File: src/rtl/rvfi_pc_seq_check.sv
// PC-continuity / retire-order checker for the RVFI trace bus, with sticky flags and first-failure snapshot.
// Optional: define RISCV_FORMAL_PC_SEQ_ASSERT_EN to also fire immediate asserts on each error condition.
module rvfi_pc_seq_check #(
  parameter int XLEN    = 32,
  parameter int NRET    = 1,
  parameter int ORDER_W = 64,
  parameter int IALIGN  = 32,
  parameter int CNT_W   = 32
) (
  input  logic                    clk,
  input  logic                    resetn,
  input  logic [NRET-1:0]         rvfi_valid,
  input  logic [NRET*ORDER_W-1:0] rvfi_order,
  input  logic [NRET-1:0]         rvfi_trap,
  input  logic [NRET*XLEN-1:0]    rvfi_pc_rdata,
  input  logic [NRET*XLEN-1:0]    rvfi_pc_wdata,
  output logic                    err_pc,
  output logic                    err_order,
  output logic                    err_align,
  output logic                    err_any,
  output logic [ORDER_W-1:0]      fail_order,
  output logic [XLEN-1:0]         fail_pc_exp,
  output logic [XLEN-1:0]         fail_pc_got,
  output logic [CNT_W-1:0]        retire_cnt
);

  localparam logic [1:0] ST_UNSYNC = 2'd0;
  localparam logic [1:0] ST_SYNC   = 2'd1;
  localparam logic [1:0] ST_FAILED = 2'd2;

  logic [1:0]         r_state;
  logic [XLEN-1:0]    r_shadow;
  logic [ORDER_W-1:0] r_exp_order;
  logic               r_err_pc;
  logic               r_err_order;
  logic               r_err_align;
  logic [ORDER_W-1:0] r_fail_order;
  logic [XLEN-1:0]    r_fail_pc_exp;
  logic [XLEN-1:0]    r_fail_pc_got;
  logic [CNT_W-1:0]   r_retire_cnt;

  logic [XLEN-1:0]    w_shadow;
  logic [ORDER_W-1:0] w_exp_order;
  logic               w_synced;
  logic               w_hit_pc;
  logic               w_hit_order;
  logic               w_hit_align;
  logic               w_first_seen;
  logic [ORDER_W-1:0] w_first_order;
  logic [XLEN-1:0]    w_first_exp;
  logic [XLEN-1:0]    w_first_got;
  logic [XLEN-1:0]    w_rdata;
  logic [XLEN-1:0]    w_wdata;
  logic [ORDER_W-1:0] w_order;
  logic               w_pc_bad;
  logic               w_ord_bad;
  logic               w_al_bad;
  logic [3:0]         w_pop;
  logic               w_new_err;
  logic               w_rise;
  logic [1:0]         w_state_nxt;

  function automatic logic [CNT_W-1:0] sat_add(input logic [CNT_W-1:0] a, input logic [3:0] b);
    logic [CNT_W+3:0] s;
    s = {4'b0, a} + (CNT_W+4)'(b);
    return (|s[CNT_W+3:CNT_W]) ? {CNT_W{1'b1}} : s[CNT_W-1:0];
  endfunction

  // Walk channels in ascending order; each sees the shadow as advanced by lower valid channels.
  always_comb begin
    w_shadow      = r_shadow;
    w_exp_order   = r_exp_order;
    w_synced      = (r_state != ST_UNSYNC);
    w_hit_pc      = 1'b0;
    w_hit_order   = 1'b0;
    w_hit_align   = 1'b0;
    w_first_seen  = 1'b0;
    w_first_order = '0;
    w_first_exp   = '0;
    w_first_got   = '0;
    w_rdata       = '0;
    w_wdata       = '0;
    w_order       = '0;
    w_pc_bad      = 1'b0;
    w_ord_bad     = 1'b0;
    w_al_bad      = 1'b0;
    w_pop         = '0;
    for (int k = 0; k < NRET; k++) begin
      if (rvfi_valid[k]) begin
        w_rdata   = rvfi_pc_rdata[k*XLEN +: XLEN];
        w_wdata   = rvfi_pc_wdata[k*XLEN +: XLEN];
        w_order   = rvfi_order[k*ORDER_W +: ORDER_W];
        w_pc_bad  = w_synced && (w_rdata != w_shadow);
        w_ord_bad = w_synced && (w_order != w_exp_order);
        w_al_bad  = !rvfi_trap[k] && (w_wdata[0] || ((IALIGN == 32) && w_wdata[1]));
        if (!w_first_seen && (w_pc_bad || w_ord_bad || w_al_bad)) begin
          w_first_seen  = 1'b1;
          w_first_order = w_order;
          if (w_pc_bad) begin
            w_first_exp = w_shadow;
            w_first_got = w_rdata;
          end
        end
        w_hit_pc    = w_hit_pc | w_pc_bad;
        w_hit_order = w_hit_order | w_ord_bad;
        w_hit_align = w_hit_align | w_al_bad;
        w_shadow    = w_wdata;
        w_exp_order = w_order + 1'b1;
        w_synced    = 1'b1;
        w_pop       = w_pop + 4'd1;
      end
    end
  end

  assign w_new_err = w_hit_pc | w_hit_order | w_hit_align;
  assign w_rise    = w_new_err && !err_any;

  always_comb begin
    w_state_nxt = r_state;
    if (err_any || w_new_err) w_state_nxt = ST_FAILED;
    else if (w_synced)        w_state_nxt = ST_SYNC;
  end

  always_ff @(posedge clk or negedge resetn) begin
    if (!resetn) begin
      r_state       <= ST_UNSYNC;
      r_shadow      <= '0;
      r_exp_order   <= '0;
      r_err_pc      <= 1'b0;
      r_err_order   <= 1'b0;
      r_err_align   <= 1'b0;
      r_fail_order  <= '0;
      r_fail_pc_exp <= '0;
      r_fail_pc_got <= '0;
      r_retire_cnt  <= '0;
    end else begin
      r_state      <= w_state_nxt;
      r_shadow     <= w_shadow;
      r_exp_order  <= w_exp_order;
      r_err_pc     <= r_err_pc | w_hit_pc;
      r_err_order  <= r_err_order | w_hit_order;
      r_err_align  <= r_err_align | w_hit_align;
      r_retire_cnt <= sat_add(r_retire_cnt, w_pop);
      // Snapshot only the very first failure; later errors leave it untouched.
      if (w_rise) begin
        r_fail_order  <= w_first_order;
        r_fail_pc_exp <= w_first_exp;
        r_fail_pc_got <= w_first_got;
      end
`ifdef RISCV_FORMAL_PC_SEQ_ASSERT_EN
      assert (!(resetn && w_hit_pc))    else $error("rvfi_pc_seq_check: PC discontinuity");
      assert (!(resetn && w_hit_order)) else $error("rvfi_pc_seq_check: order skip or repeat");
      assert (!(resetn && w_hit_align)) else $error("rvfi_pc_seq_check: misaligned next PC");
`endif
    end
  end

  assign err_pc      = r_err_pc;
  assign err_order   = r_err_order;
  assign err_align   = r_err_align;
  assign err_any     = r_err_pc | r_err_order | r_err_align;
  assign fail_order  = r_fail_order;
  assign fail_pc_exp = r_fail_pc_exp;
  assign fail_pc_got = r_fail_pc_got;
  assign retire_cnt  = r_retire_cnt;

endmodule

File: config.mk
export PLATFORM = asap7
export DESIGN_NAME = rvfi_pc_seq_check
export DESIGN_NICKNAME = d
export VERILOG_FILES = /design/src/rtl/rvfi_pc_seq_check.sv
export SDC_FILE = /design/constraint.sdc
export NUM_CORES = 1
export LEC_CHECK = 0
export BUFFER_PORTS_ARGS = -buffer_cell BUFx4_ASAP7_75t_R
export CAP_MARGIN = 20
export CORE_UTILIZATION = 50
export CORNER = TC
export CTS_CLUSTER_SIZE = 16
export DETAILED_ROUTE_END_ITERATION = 16
export HOLD_SLACK_MARGIN = 3.0
export PLACE_DENSITY = 0.74
export SYNTH_ARGS = -nofsm -noshare
export SYNTH_HDL_FRONTEND = slang
export SYNTH_SLANG_ARGS = --single-unit
export TNS_END_PERCENT = 20
File: constraint.sdc
# times in ps, capacitances in fF
create_clock -name clk -period 1065 [get_ports clk]
set_clock_uncertainty 15 [all_clocks]
set_input_delay 159.75 -clock clk [delete_from_list [all_inputs] [get_ports clk]]
set_output_delay 159.75 -clock clk [all_outputs]
set_load 1 [all_outputs]
File: asap7_excerpts/config.mk
# Some lines of asap7/config.mk
# The design's config.mk overrides what is set with ?=.
export DONT_USE_CELLS          = *x1p*_ASAP7* *xp*_ASAP7*
export DONT_USE_CELLS          += SDF* ICG*
export MIN_ROUTING_LAYER       ?= M2
export MIN_CLK_ROUTING_LAYER   ?= M4
export MAX_ROUTING_LAYER       ?= M7
File: asap7_excerpts/tech.lef
# Some lines of asap7/lef/asap7_tech_1x_201209.lef
LAYER M2
  TYPE ROUTING ;
  DIRECTION HORIZONTAL ;
  WIDTH 0.018 ;
  PITCH 0.045 0.036 ;
END M2
LAYER M3
  TYPE ROUTING ;
  DIRECTION VERTICAL ;
  PITCH 0.036 ;
  WIDTH 0.018 ;
END M3
LAYER M4
  TYPE ROUTING ;
  DIRECTION HORIZONTAL ;
  PITCH 0.048 ;
  WIDTH 0.024 ;
END M4
LAYER M5
  TYPE ROUTING ;
  DIRECTION VERTICAL ;
  PITCH 0.048 ;
  WIDTH 0.024 ;
END M5
LAYER M6
  TYPE ROUTING ;
  DIRECTION HORIZONTAL ;
  PITCH 0.064 ;
  WIDTH 0.032 ;
END M6
LAYER M7
  TYPE ROUTING ;
  DIRECTION VERTICAL ;
  PITCH 0.064 ;
  WIDTH 0.032 ;
  TYPE ROUTING ;
  DIRECTION VERTICAL ;
END M7
# Some lines of asap7/lef/asap7sc7p5t_28_R_1x_220121a.lef
SITE asap7sc7p5t
  CLASS CORE ;
  SIZE 0.054 BY 0.270 ;
END asap7sc7p5t
File: asap7_excerpts/setRC.tcl
# Some lines of asap7/setRC.tcl
# Resistance in kohm and capacitance in fF, per um of wire. Final timing uses extracted values instead.
set_layer_rc -layer M2 -resistance 4.62311E-02 -capacitance 1.84542E-01
set_layer_rc -layer M3 -resistance 3.63251E-02 -capacitance 1.53955E-01
set_layer_rc -layer M4 -resistance 2.03083E-02 -capacitance 1.89434E-01
set_layer_rc -layer M5 -resistance 1.93005E-02 -capacitance 1.71593E-01
set_layer_rc -layer M6 -resistance 1.18619E-02 -capacitance 1.76146E-01
set_layer_rc -layer M7 -resistance 1.25311E-02 -capacitance 1.47030E-01
set_wire_rc -signal -resistance 3.23151E-02 -capacitance 1.73323E-01
set_wire_rc -clock -resistance 5.13971E-02 -capacitance 1.44549E-01
File: asap7_excerpts/cells.lib
/* An excerpt, not the whole library; the values are those that the flow read. It holds, for a
   selection of cell families, the type with the most instances after synthesis. Some cells of the
   worst setup path after layout are included. Delay tables are given for some arcs of that path.
   The other tables are samples, cut to their first index points. Units and nominal conditions, the
   same in each file, are given once. Other cells, attributes and tables are omitted. */
/* asap7/lib/NLDM/asap7sc7p5t_INVBUF_RVT_TT_nldm_220122.lib.gz */
library (asap7sc7p5t_INVBUF_RVT_TT_nldm_211120) {
  delay_model : table_lookup;
  capacitive_load_unit (1,ff);
  leakage_power_unit : "1pW";
  time_unit : "1ps";
  voltage_unit : "1V";
  nom_temperature : 25;
  nom_voltage : 0.7;
  operating_conditions (PVT_0P7V_25C) {
    process : 1;
    temperature : 25;
    voltage : 0.7;
  }
  lu_table_template (delay_template_7x7_x1) {
    variable_1 : input_net_transition;
    variable_2 : total_output_net_capacitance;
  }
  cell (BUFx3_ASAP7_75t_R) {
    area : 0.08748;
    pin (Y) {
      direction : output;
      function : "A";
      max_capacitance : 92.16;
      timing () {
        related_pin : "A";
        timing_sense : positive_unate;
        timing_type : combinational;
        cell_rise (delay_template_7x7_x1) {
          index_1 ("5, 10, 20, 40, 80, 160, 320");
          index_2 ("1.44, 2.88, 5.76, 11.52, 23.04, 46.08, 92.16");
          values ( \
            "15.3359, 17.743, 21.9643, 29.8402, 45.2127, 75.7325, 136.685", \
            "17.108, 19.5031, 23.7218, 31.6066, 46.9681, 77.5072, 138.462", \
            "20.3993, 22.7706, 26.961, 34.7612, 50.1283, 80.6707, 141.619", \
            "25.6271, 28.069, 32.3295, 40.228, 55.5787, 85.9752, 146.954", \
            "32.6833, 35.2581, 39.5581, 47.4627, 62.842, 93.3083, 154.336", \
            "41.9449, 44.8229, 49.3642, 57.2867, 72.6131, 103.187, 164.469", \
            "53.6869, 56.99, 62.0785, 70.2437, 85.4655, 115.86, 176.886" \
          );
        }
      }
    }
    pin (A) {
      direction : input;
      capacitance : 0.62959;
    }
  }
  cell (INVx1_ASAP7_75t_R) {
    area : 0.04374;
    leakage_power () {
      value : 51.1588;
    }
    pin (Y) {
      direction : output;
      function : "!A";
      max_capacitance : 46.08;
    }
    pin (A) {
      direction : input;
      capacitance : 0.619928;
    }
  }
}
/* asap7/lib/NLDM/asap7sc7p5t_OA_RVT_TT_nldm_211120.lib.gz */
library (asap7sc7p5t_OA_RVT_TT_nldm_211120) {
  lu_table_template (delay_template_7x7_x1) {
    variable_1 : input_net_transition;
    variable_2 : total_output_net_capacitance;
  }
  cell (OA31x2_ASAP7_75t_R) {
    area : 0.2187;
    pin (Y) {
      direction : output;
      function : "(A1 * B1) + (A2 * B1) + (A3 * B1)";
      max_capacitance : 92.16;
      timing () {
        related_pin : "A3";
        timing_sense : positive_unate;
        timing_type : combinational;
        cell_fall (delay_template_7x7_x1) {
          index_1 ("5, 10, 20, 40, 80, 160, 320");
          index_2 ("1.44, 2.88, 5.76, 11.52, 23.04, 46.08, 92.16");
          values ( \
            "23.706, 27.2426, 33.0449, 43.1883, 62.2422, 99.7718, 174.616", \
            "24.9254, 28.4735, 34.2911, 44.4402, 63.5191, 101.043, 175.896", \
            "27.7707, 31.3022, 37.1234, 47.2792, 66.3604, 103.889, 178.741", \
            "32.913, 36.5482, 42.4222, 52.6287, 71.7143, 109.238, 184.094", \
            "39.8161, 43.4719, 49.5325, 60.0361, 79.4489, 116.975, 191.829", \
            "49.0869, 53.0753, 59.3428, 69.8973, 89.2849, 127.247, 202.304", \
            "60.6513, 65.1446, 71.8343, 82.6539, 102.14, 139.596, 214.639" \
          );
        }
      }
    }
    pin (A1) {
      direction : input;
      capacitance : 0.881756;
    }
    pin (A2) {
      direction : input;
      capacitance : 0.886317;
    }
    pin (A3) {
      direction : input;
      capacitance : 1.06364;
    }
    pin (B1) {
      direction : input;
      capacitance : 0.5018;
    }
  }
}
/* asap7/lib/NLDM/asap7sc7p5t_SEQ_RVT_TT_nldm_220123.lib */
library (asap7sc7p5t_SEQ_RVT_TT_nldm_220123) {
  power_lut_template (passive_power_template_7x1) {
    variable_1 : input_transition_time;
  }
  cell (DFFASRHQNx1_ASAP7_75t_R) {
    area : 0.37908;
    leakage_power () {
      value : 288.555;
    }
    pin (QN) {
      direction : output;
      function : "IQN";
      max_capacitance : 46.08;
    }
    pin (CLK) {
      direction : input;
      capacitance : 0.462899;
      internal_power () {
        when : "(!D * !RESETN * !SETN * !QN)";
        rise_power (passive_power_template_7x1) {
          index_1 ("5, 10");
          values ( \
            "0.267014, 0.264108" \
          );
        }
      }
    }
    pin (D) {
      direction : input;
      capacitance : 0.561679;
    }
    pin (RESETN) {
      direction : input;
      capacitance : 0.73979;
    }
    pin (SETN) {
      direction : input;
      capacitance : 1.07945;
    }
    ff (IQN,IQNN) {
      clear : "!SETN";
      clocked_on : "CLK";
      next_state : "!D";
      preset : "!RESETN";
    }
  }
}
/* asap7/lib/NLDM/asap7sc7p5t_SIMPLE_RVT_TT_nldm_211120.lib.gz */
library (asap7sc7p5t_SIMPLE_RVT_TT_nldm_211120) {
  lu_table_template (delay_template_7x7_x1) {
    variable_1 : input_net_transition;
    variable_2 : total_output_net_capacitance;
  }
  power_lut_template (power_template_7x7_x1) {
    variable_1 : input_transition_time;
    variable_2 : total_output_net_capacitance;
  }
  cell (AND2x2_ASAP7_75t_R) {
    area : 0.08748;
    leakage_power () {
      value : 149.786;
    }
    pin (Y) {
      direction : output;
      function : "(A * B)";
      max_capacitance : 92.16;
    }
    pin (A) {
      direction : input;
      capacitance : 0.483326;
    }
    pin (B) {
      direction : input;
      capacitance : 0.526322;
    }
  }
  cell (NOR2x1_ASAP7_75t_R) {
    area : 0.08748;
    pin (Y) {
      direction : output;
      function : "(!A * !B)";
      max_capacitance : 46.08;
      timing () {
        related_pin : "A";
        timing_sense : negative_unate;
        timing_type : combinational;
        cell_rise (delay_template_7x7_x1) {
          index_1 ("5, 10, 20, 40, 80, 160, 320");
          index_2 ("0.72, 1.44, 2.88, 5.76, 11.52, 23.04, 46.08");
          values ( \
            "9.49606, 12.3667, 18.0219, 29.2492, 51.6506, 96.4158, 185.878", \
            "11.0345, 13.9278, 19.6124, 30.8605, 53.2708, 98.0424, 187.542", \
            "13.4771, 16.6966, 22.4117, 33.688, 56.1423, 100.93, 190.424", \
            "16.7342, 20.6124, 27.3509, 39.1046, 61.6119, 106.296, 196.011", \
            "20.8504, 25.9927, 34.468, 48.3573, 72.3288, 116.989, 206.751", \
            "25.2769, 32.434, 43.7216, 61.7229, 90.5384, 138.6, 228.136", \
            "29.8446, 39.6717, 55.2448, 79.5158, 115.908, 174.668, 271.132" \
          );
        }
      }
    }
    pin (A) {
      direction : input;
      capacitance : 1.00136;
    }
    pin (B) {
      direction : input;
      capacitance : 1.01718;
    }
  }
  cell (XOR2x2_ASAP7_75t_R) {
    area : 0.16038;
    leakage_power () {
      value : 239.295;
    }
    pin (Y) {
      direction : output;
      function : "(A * !B) + (!A * B)";
      max_capacitance : 92.16;
      internal_power () {
        related_pin : "B";
        when : "!A";
        rise_power (power_template_7x7_x1) {
          index_1 ("5, 10, 20");
          index_2 ("1.44, 2.88, 5.76");
          values ( \
            "0.198059, 0.204253, 0.212171", \
            "0.195256, 0.201792, 0.20982", \
            "0.192468, 0.198288, 0.20295" \
          );
        }
      }
    }
    pin (A) {
      direction : input;
      capacitance : 0.920837;
    }
    pin (B) {
      direction : input;
      capacitance : 0.972031;
    }
  }
}
==> Word-level counts from Yosys, hierarchy flattened <==
Cells that the tools add are included.
{ "classes": {"n_bitwise": 7, "reduce_logical": 13, "eq_ne": 2, "n_addsub": 2, "muxes": 16} }
{ "ops": {"columns": ["operator", "count"], "rows": [
  ["$mux W32", 7],
  ["$mux W64", 2],
  ["$add A64 B1 Y64 const B", 1],
  ["$ne A64 B64 Y1", 1],
  ["$add A32 B4 Y33", 1],
  ["$ne A32 B32 Y1", 1],
  ["$or A1 B1 Y1", 7],
  ["$mux W1", 5],
  ["$logic_and A1 B1 Y1", 4],
  ["$logic_or A1 B1 Y1", 4],
  ["$mux W2", 2],
  ["$reduce_bool A2 Y1", 2],
  ["$reduce_or A4 Y1", 1],
  ["$logic_not A1 Y1", 2]
]} }
{ "word_totals": {"regBits": 261, "output_inout_bits": 164, "in_bits": 132} }

==> Depth between registers and ports, before layout <==
{ "depth": {"word_depth": 7, "ltp_mapped": 10, "depth_no_buf": 7} }

==> Least setup slack after synthesis <==
Ideal clock, no wire load.
{ "synth_timing": {"path_type": "in2reg", "from": "in rvfi_valid", "to": "reg r_retire_cnt[31] (netlist: retire_cnt[31])", "t_arrival_ps": 460.9, "cell_stages": 9, "setup_slack_ps": 562.4, "t_required_ps": 1023.3, "path_cell_list": "BUFx3 > INVx1 > OR5x1 > OR5x1 > BUFx3 > OR4x1 > OR4x1 > OR3x1 > NAND2x1"} }
{ "synth_between": {"elab_chain_cells": 4} }
{ "synth_lines": {"columns": ["element", "line", "source"], "rows": [
  ["start: declaration", "12", "input logic [NRET-1:0] rvfi_valid,"],
  ["$mux W1 (*)", "89", "if (rvfi_valid[k]) begin"],
  ["$add A32 B4 Y33 (*)", "65", "s = {4'b0, a} + (CNT_W+4)'(b);"],
  ["$reduce_or A4 Y1", "66", "return (|s[CNT_W+3:CNT_W]) ? {CNT_W{1'b1}} : s[CNT_W-1:0];"],
  ["$mux W32 (*)", "66", null],
  ["end signal: assignment", "143", "r_retire_cnt <= sat_add(r_retire_cnt, w_pop);"],
  ["end: declaration", "40", "logic [CNT_W-1:0] r_retire_cnt;"]
]} }
Mark *: on every way between the ends. The rest lies on a longest branch, timed or not.
A chain may end at the register's enable or synchronous reset.

==> Worst setup path after layout <==
{ "layout_timing": {"from": "in rvfi_pc_rdata[2]", "to": "reg r_fail_pc_got[28] (netlist: fail_pc_got[28])"} }
{ "layout_between": {"elab_chain_cells": 6} }
{ "layout_lines": {"columns": ["element", "line", "source"], "rows": [
  ["start: declaration", "15", "input logic [NRET*XLEN-1:0] rvfi_pc_rdata,"],
  ["$ne A32 B32 Y1 (*)", "93", "w_pc_bad = w_synced && (w_rdata != w_shadow);"],
  ["$logic_and A1 B1 Y1 (*)", "93", null],
  ["$mux W1 / $logic_or A1 B1 Y1 (equally long branches)", null, null],
  ["$or A1 B1 Y1 / $logic_or A1 B1 Y1 (equally long branches)", "115, 96", null],
  ["$or A1 B1 Y1 / $mux W32 (equally long branches)", "115, 96", null],
  ["$logic_and A1 B1 Y1 / $mux W32 (equally long branches)", "116, 89", null],
  ["end signal: assignment", "148", "r_fail_pc_got <= w_first_got;"],
  ["end: declaration", "39", "logic [XLEN-1:0] r_fail_pc_got;"]
]} }
Marked as above.

==> Use of the excerpt's cells after synthesis <==
{ "synth_cells_by_type": {"columns": ["cell_type", "count", "total_area_um2"], "rows": [
  ["DFFASRHQNx1", 261, 98.940],
  ["INVx1", 200, 8.748],
  ["AND2x2", 113, 9.885],
  ["XOR2x2", 101, 16.198],
  ["NOR2x1", 7, 0.612],
  ["BUFx3", 6, 0.525],
  ["OA31x2", 1, 0.219],
  ["other types (24)", 659, 70.144],
  ["total", 1348, 205.272]
]} }

==> Slew, load and delay along the final worst setup path <==
With extracted wires. A load is pins plus wire; the timer also models wire resistance, so a delay can differ from the table's value at that load.
{ "layout_path_start": {"path_type": "in2reg", "port_arrival_ps": 159.8} }
{ "layout_path_arcs": {"columns": ["cell_type", "arc", "edge_in_out", "input_wire_delay_ps", "in_slew_ps", "fanout", "load_fF", "arc_delay_ps"], "rows": [
  ["BUFx4", "A to Y", "rise to rise", 0.0, 0.1, 2, 1.63, 20.6],
  ["XNOR2x2", "B to Y", "rise to fall", 0.1, 10.9, 1, 1.42, 35.7],
  ["OR4x1", "D to Y", "fall to fall", 0.3, 12.1, 1, 0.96, 39.4],
  ["OR4x1", "D to Y", "fall to fall", 0.1, 15.7, 1, 1.33, 42.2],
  ["OA31x2", "A3 to Y", "fall to fall", 0.1, 18.5, 1, 0.70, 25.5],
  ["BUFx3", "A to Y", "fall to fall", 0.1, 10.6, 67, 45.29, 46.8],
  ["NOR2x1", "A to Y", "fall to rise", 30.8, 152.9, 2, 1.21, 29.6],
  ["AO21x2", "A2 to Y", "rise to rise", 0.1, 34.3, 73, 45.99, 111.2],
  ["BUFx3", "A to Y", "rise to rise", 2.4, 224.9, 56, 35.86, 89.3],
  ["AO32x1", "B1 to Y", "rise to rise", 12.2, 125.7, 1, 0.87, 47.6]
]} }
{ "layout_capture": {"t_arrival_ps": 693.8, "t_required_ps": 1121.8, "setup_slack_ps": 428.0} }

==> summary.md <==
| Metric | Value |
|---|---|
| Path class of the lowest-slack min-delay path | register to register |
| Peak clock frequency supported by timing | 1.57 GHz |
| Number of buffers added to fix hold violations after cts | 0 |
| Number of setup buffers added after CTS | 0 |
| Outcome | complete, but fails checks |
| CTS Buffer Depth | 3 |
| Tightest slew margin relative to the limit | -8.74% |
| Clock period minus final worst setup slack | 637 ps |
| Flop and latch count out of synthesis | 261 |
| WP data required | 1122 ps |
| Post-detail-place hpwl | 3480 µm |
| Effective utilization at floorplan | 50.9% |
| Worst Setup SP | rvfi_pc_rdata[2] |
| Area share of and/or/nand/nor cells after synthesis | 16.2% |
| CTS Sinks | 261 |
| Arithmetic-cell share of the synthesized area counting full adders, half adders and majority gates | 0% |
| Number of top-level design ports | 296 |
| Share of layout cells above drive strength 1 | 38.7% |
| Number of global-route vias before repair | 13400 |
| Complex-gate fraction of the synthesized area | 15.6% |
| Commonest non-fill, non-tap cells in the layout | 299 x BUFx4, 261 x DFFASRHQNx1, 261 x TIEHIx1 |
| Worst path arrival time | 694 ps |
| DR DRC count | 0 |
| Endpoint class of the critical path | register |
| Dominant register cell in the synthesized netlist | DFFASRHQNx1 |
| Peak supply drop | 0.00159 V |
| Final core occ | 63.2% |
| Summed negative setup slack over all endpoints | 0 ps |
| Number of CTS-inserted buffers | 34 |
| Post-synthesis instance area | 205 µm² |
| Die area | 496 µm² |
| Area delta synth->final | 24.1% |
| Slowest cell on the critical path | AO21x2 |
| Number of endpoints with negative hold slack in the final report | 0 |
| Pin count of the biggest net entering global routing | 162 |
| Violations in the final reports | slew limit |
| Gate Count Post-Synth | 1348 |
| Clock transition time at the flip-flop clock pins of the worst setup and hold paths | 15 ps |
| Wire length after detailed routing | 4820 µm |
| Critical path startpoint category | input pin |
| Area of the core | 404 µm² |
| Tightest Pin Transition | 348 ps |
| Cells along the critical path | BUFx4, XNOR2x2, OR4x1, OR4x1, OA31x2, BUFx3, NOR2x1, AO21x2, BUFx3, AO32x1 |
| CTS H-tree lvls | 2 |
| Top delay family on crit path | compound AO/OA/AOI/OAI gates |
| Insertion delay to the later sink of the worst-skew pair | 95 ps |
| Max Slew Vio Count | 46 |
| Largest family of logic cells by synthesized area | simple AND/OR/NAND/NOR gates |
| Avg Cell Area, Syn | 0.152 µm² |
| Total setup violations reported at the end of the flow | 0 |
| Power per Cell Area | 2620 mW/mm² |
| Clock tree root driver cell | BUFx4 |
| Period utilization | 59.8% |
| Worst Path Max Fanout | 73 |
| Sequential share of the synthesized area | 48.2% |
| Global-route usage over all layers | 11.5% |
| Overall die width | 22.3 µm |
| Post-layout nets | 1989 |
| P_leak | 0.197 µW |
| Source of the worst register-to-register timing path | r_shadow[29]$_DFFE_PN0P_ |
| DRC marker count from the first detailed-route iteration | 536 |
| Via Count | 14800 |
| Via-per-instance ratio | 7.29 |
| Count of nets left with antenna violations after detail routing | 0 |
| Die span in y | 22.3 µm |
| Global-route wire length before repair | 7420 µm |
| Startpoint of the tightest hold check path | retire_cnt[31]$_DFF_PN0_ |
| Ys async rst share | 100% |
| Antenna fix cells | 0 |
| Average wire length per cell after detail routing | 2.38 µm |
| Global placer's final weighted congestion | 0.577 |
| Clock tree from TritonCTS | built |
| Count of input and output buffers | 295 |
| Placement Rows | 74 |
| Post-CTS sizing | 0 |
| Count of cell types in the netlist | 31 |
| XOR/XNOR Fraction of Synth Area | 12.5% |
| Residual overflow from global routing | 0 |
| Maximum cell stage delay along the critical path | 111 ps |
| Synth warnings | 1 |
| RSZ-0062 raised after global routing | no |
| Layout fillers | 2154 |
| Number of max-capacitance violations reported | 0 |
| Most common cell after layout, fill and taps aside | BUFx4 |
| Crit path buf inv count | 3 |
| Number of detailed-routing iterations run before antenna repair | 4 |
| WS Path Type | input pin to register |
[power breakdown]
| part | switching [µW] | internal [µW] |
|---|---|---|
| sequential | 23.6 | 229 |
| combinational | 64.9 | 86.3 |
| clock | 104 | 158 |
| total | 193 | 474 |
[synth_stat cells, drive strengths merged, types with 9 or more instances]
| library cell | instances | share of area, % |
|---|---|---|
| XNOR2 | 58 | 4.5 |
| AND3 | 41 | 1.7 |
| XOR2 | 102 | 8.0 |
| AND4 | 39 | 1.9 |
| OR2 | 24 | 1.0 |
| OA21 | 60 | 3.0 |
| OR3 | 23 | 0.98 |
| DFFASRHQN | 261 | 48 |
| NAND2 | 73 | 3.1 |
| AO32 | 65 | 3.7 |
| AO221 | 64 | 4.5 |
| AOI21 | 20 | 1.1 |
| INV | 200 | 4.3 |
| AO21 | 49 | 2.1 |
| AND2 | 113 | 4.8 |
| AND5 | 20 | 1.2 |
| OR4 | 14 | 0.70 |
| OAI21 | 9 | 0.51 |
| BUF | 90 | 3.2 |
[worst paths after layout]
path / to / cells past startpoint / slack, ps
min in group asynchronous: retire_cnt[18]$_DFF_PN0_ / 1 / 51
worst max register to register: fail_pc_got[28]$_DFFE_PN0P_ / 9 / 444
max in group asynchronous: r_exp_order[34]$_DFFE_PN0P_ / 3 / 718
worst min-delay path: retire_cnt[31]$_DFF_PN0_ / 1 / 43
worst max-delay path: fail_pc_got[28]$_DFFE_PN0P_ / 10 / 428
worst min register to register: retire_cnt[31]$_DFF_PN0_ / 1 / 43
[kinds of logic after synthesis]
logic type,Yosys count
other,1
and+or+nand+nor,360
buffers and inverters,290
AOI/OAI and AO/OA,276
xor gates and xnor gates,160
DFF,261
[sequential cells by signal, indices dropped and copies added (netlist names), 2 cells and up]
| register | count |
|---|---|
| fail_order | 64 |
| retire_cnt | 32 |
| fail_pc_exp | 32 |
| fail_pc_got | 32 |
| r_state | 2 |
| r_shadow | 32 |
| r_exp_order | 64 |
[metal layers]
| layer | global-route usage, % | vias up | part of all wire (%) | wire length, µm |
|---|---|---|---|---|
| M4 | 3.77 | 209 | 12 | 568 |
| M2 | 26.9 | 8233 | 35 | 1700 |
| M6 | 0 | 0 | 0 | 0 |
| M7 | 0 | - | 0 | 0 |
| M5 | 3.42 | 0 | 4.6 | 221 |
| M1 | - | 5318 | - | - |
| M3 | 22.5 | 1025 | 48 | 2320 |
[area by class of cell]
type	instances	area (µm²)	area share [%]
multi-input combinational	796	90.9	35.7
tie	261	11.4	4.48
clock buffer	58	9.00	3.53
sequential	261	98.9	38.8
clock inverter	1	0.0729	0.0286
tap	148	4.32	1.69
timing repair buffer	303	31.4	12.3
inverter	200	8.79	3.45
[stage by stage]
step | instances | worst slack, ps | cell area [µm²] | hold slack [ps] | total power (µW)
6_report | 2028 | 428 | 255 | 43.0 | 667
5_1_grt | 2028 | 424 | 255 | 45.0 | 689
4_1_cts | 2027 | 451 | 254 | 43.6 | 669
3_5_place_dp | 1968 | 348 | 245 | 43.7 | 408
3_3_place_gp | 1968 | 351 | 245 | 44.0 | 406
2_1_floorplan | 1608 | 562 | 217 | 41.5 | 354
Note: power is estimated with default switching activity, not from simulation.
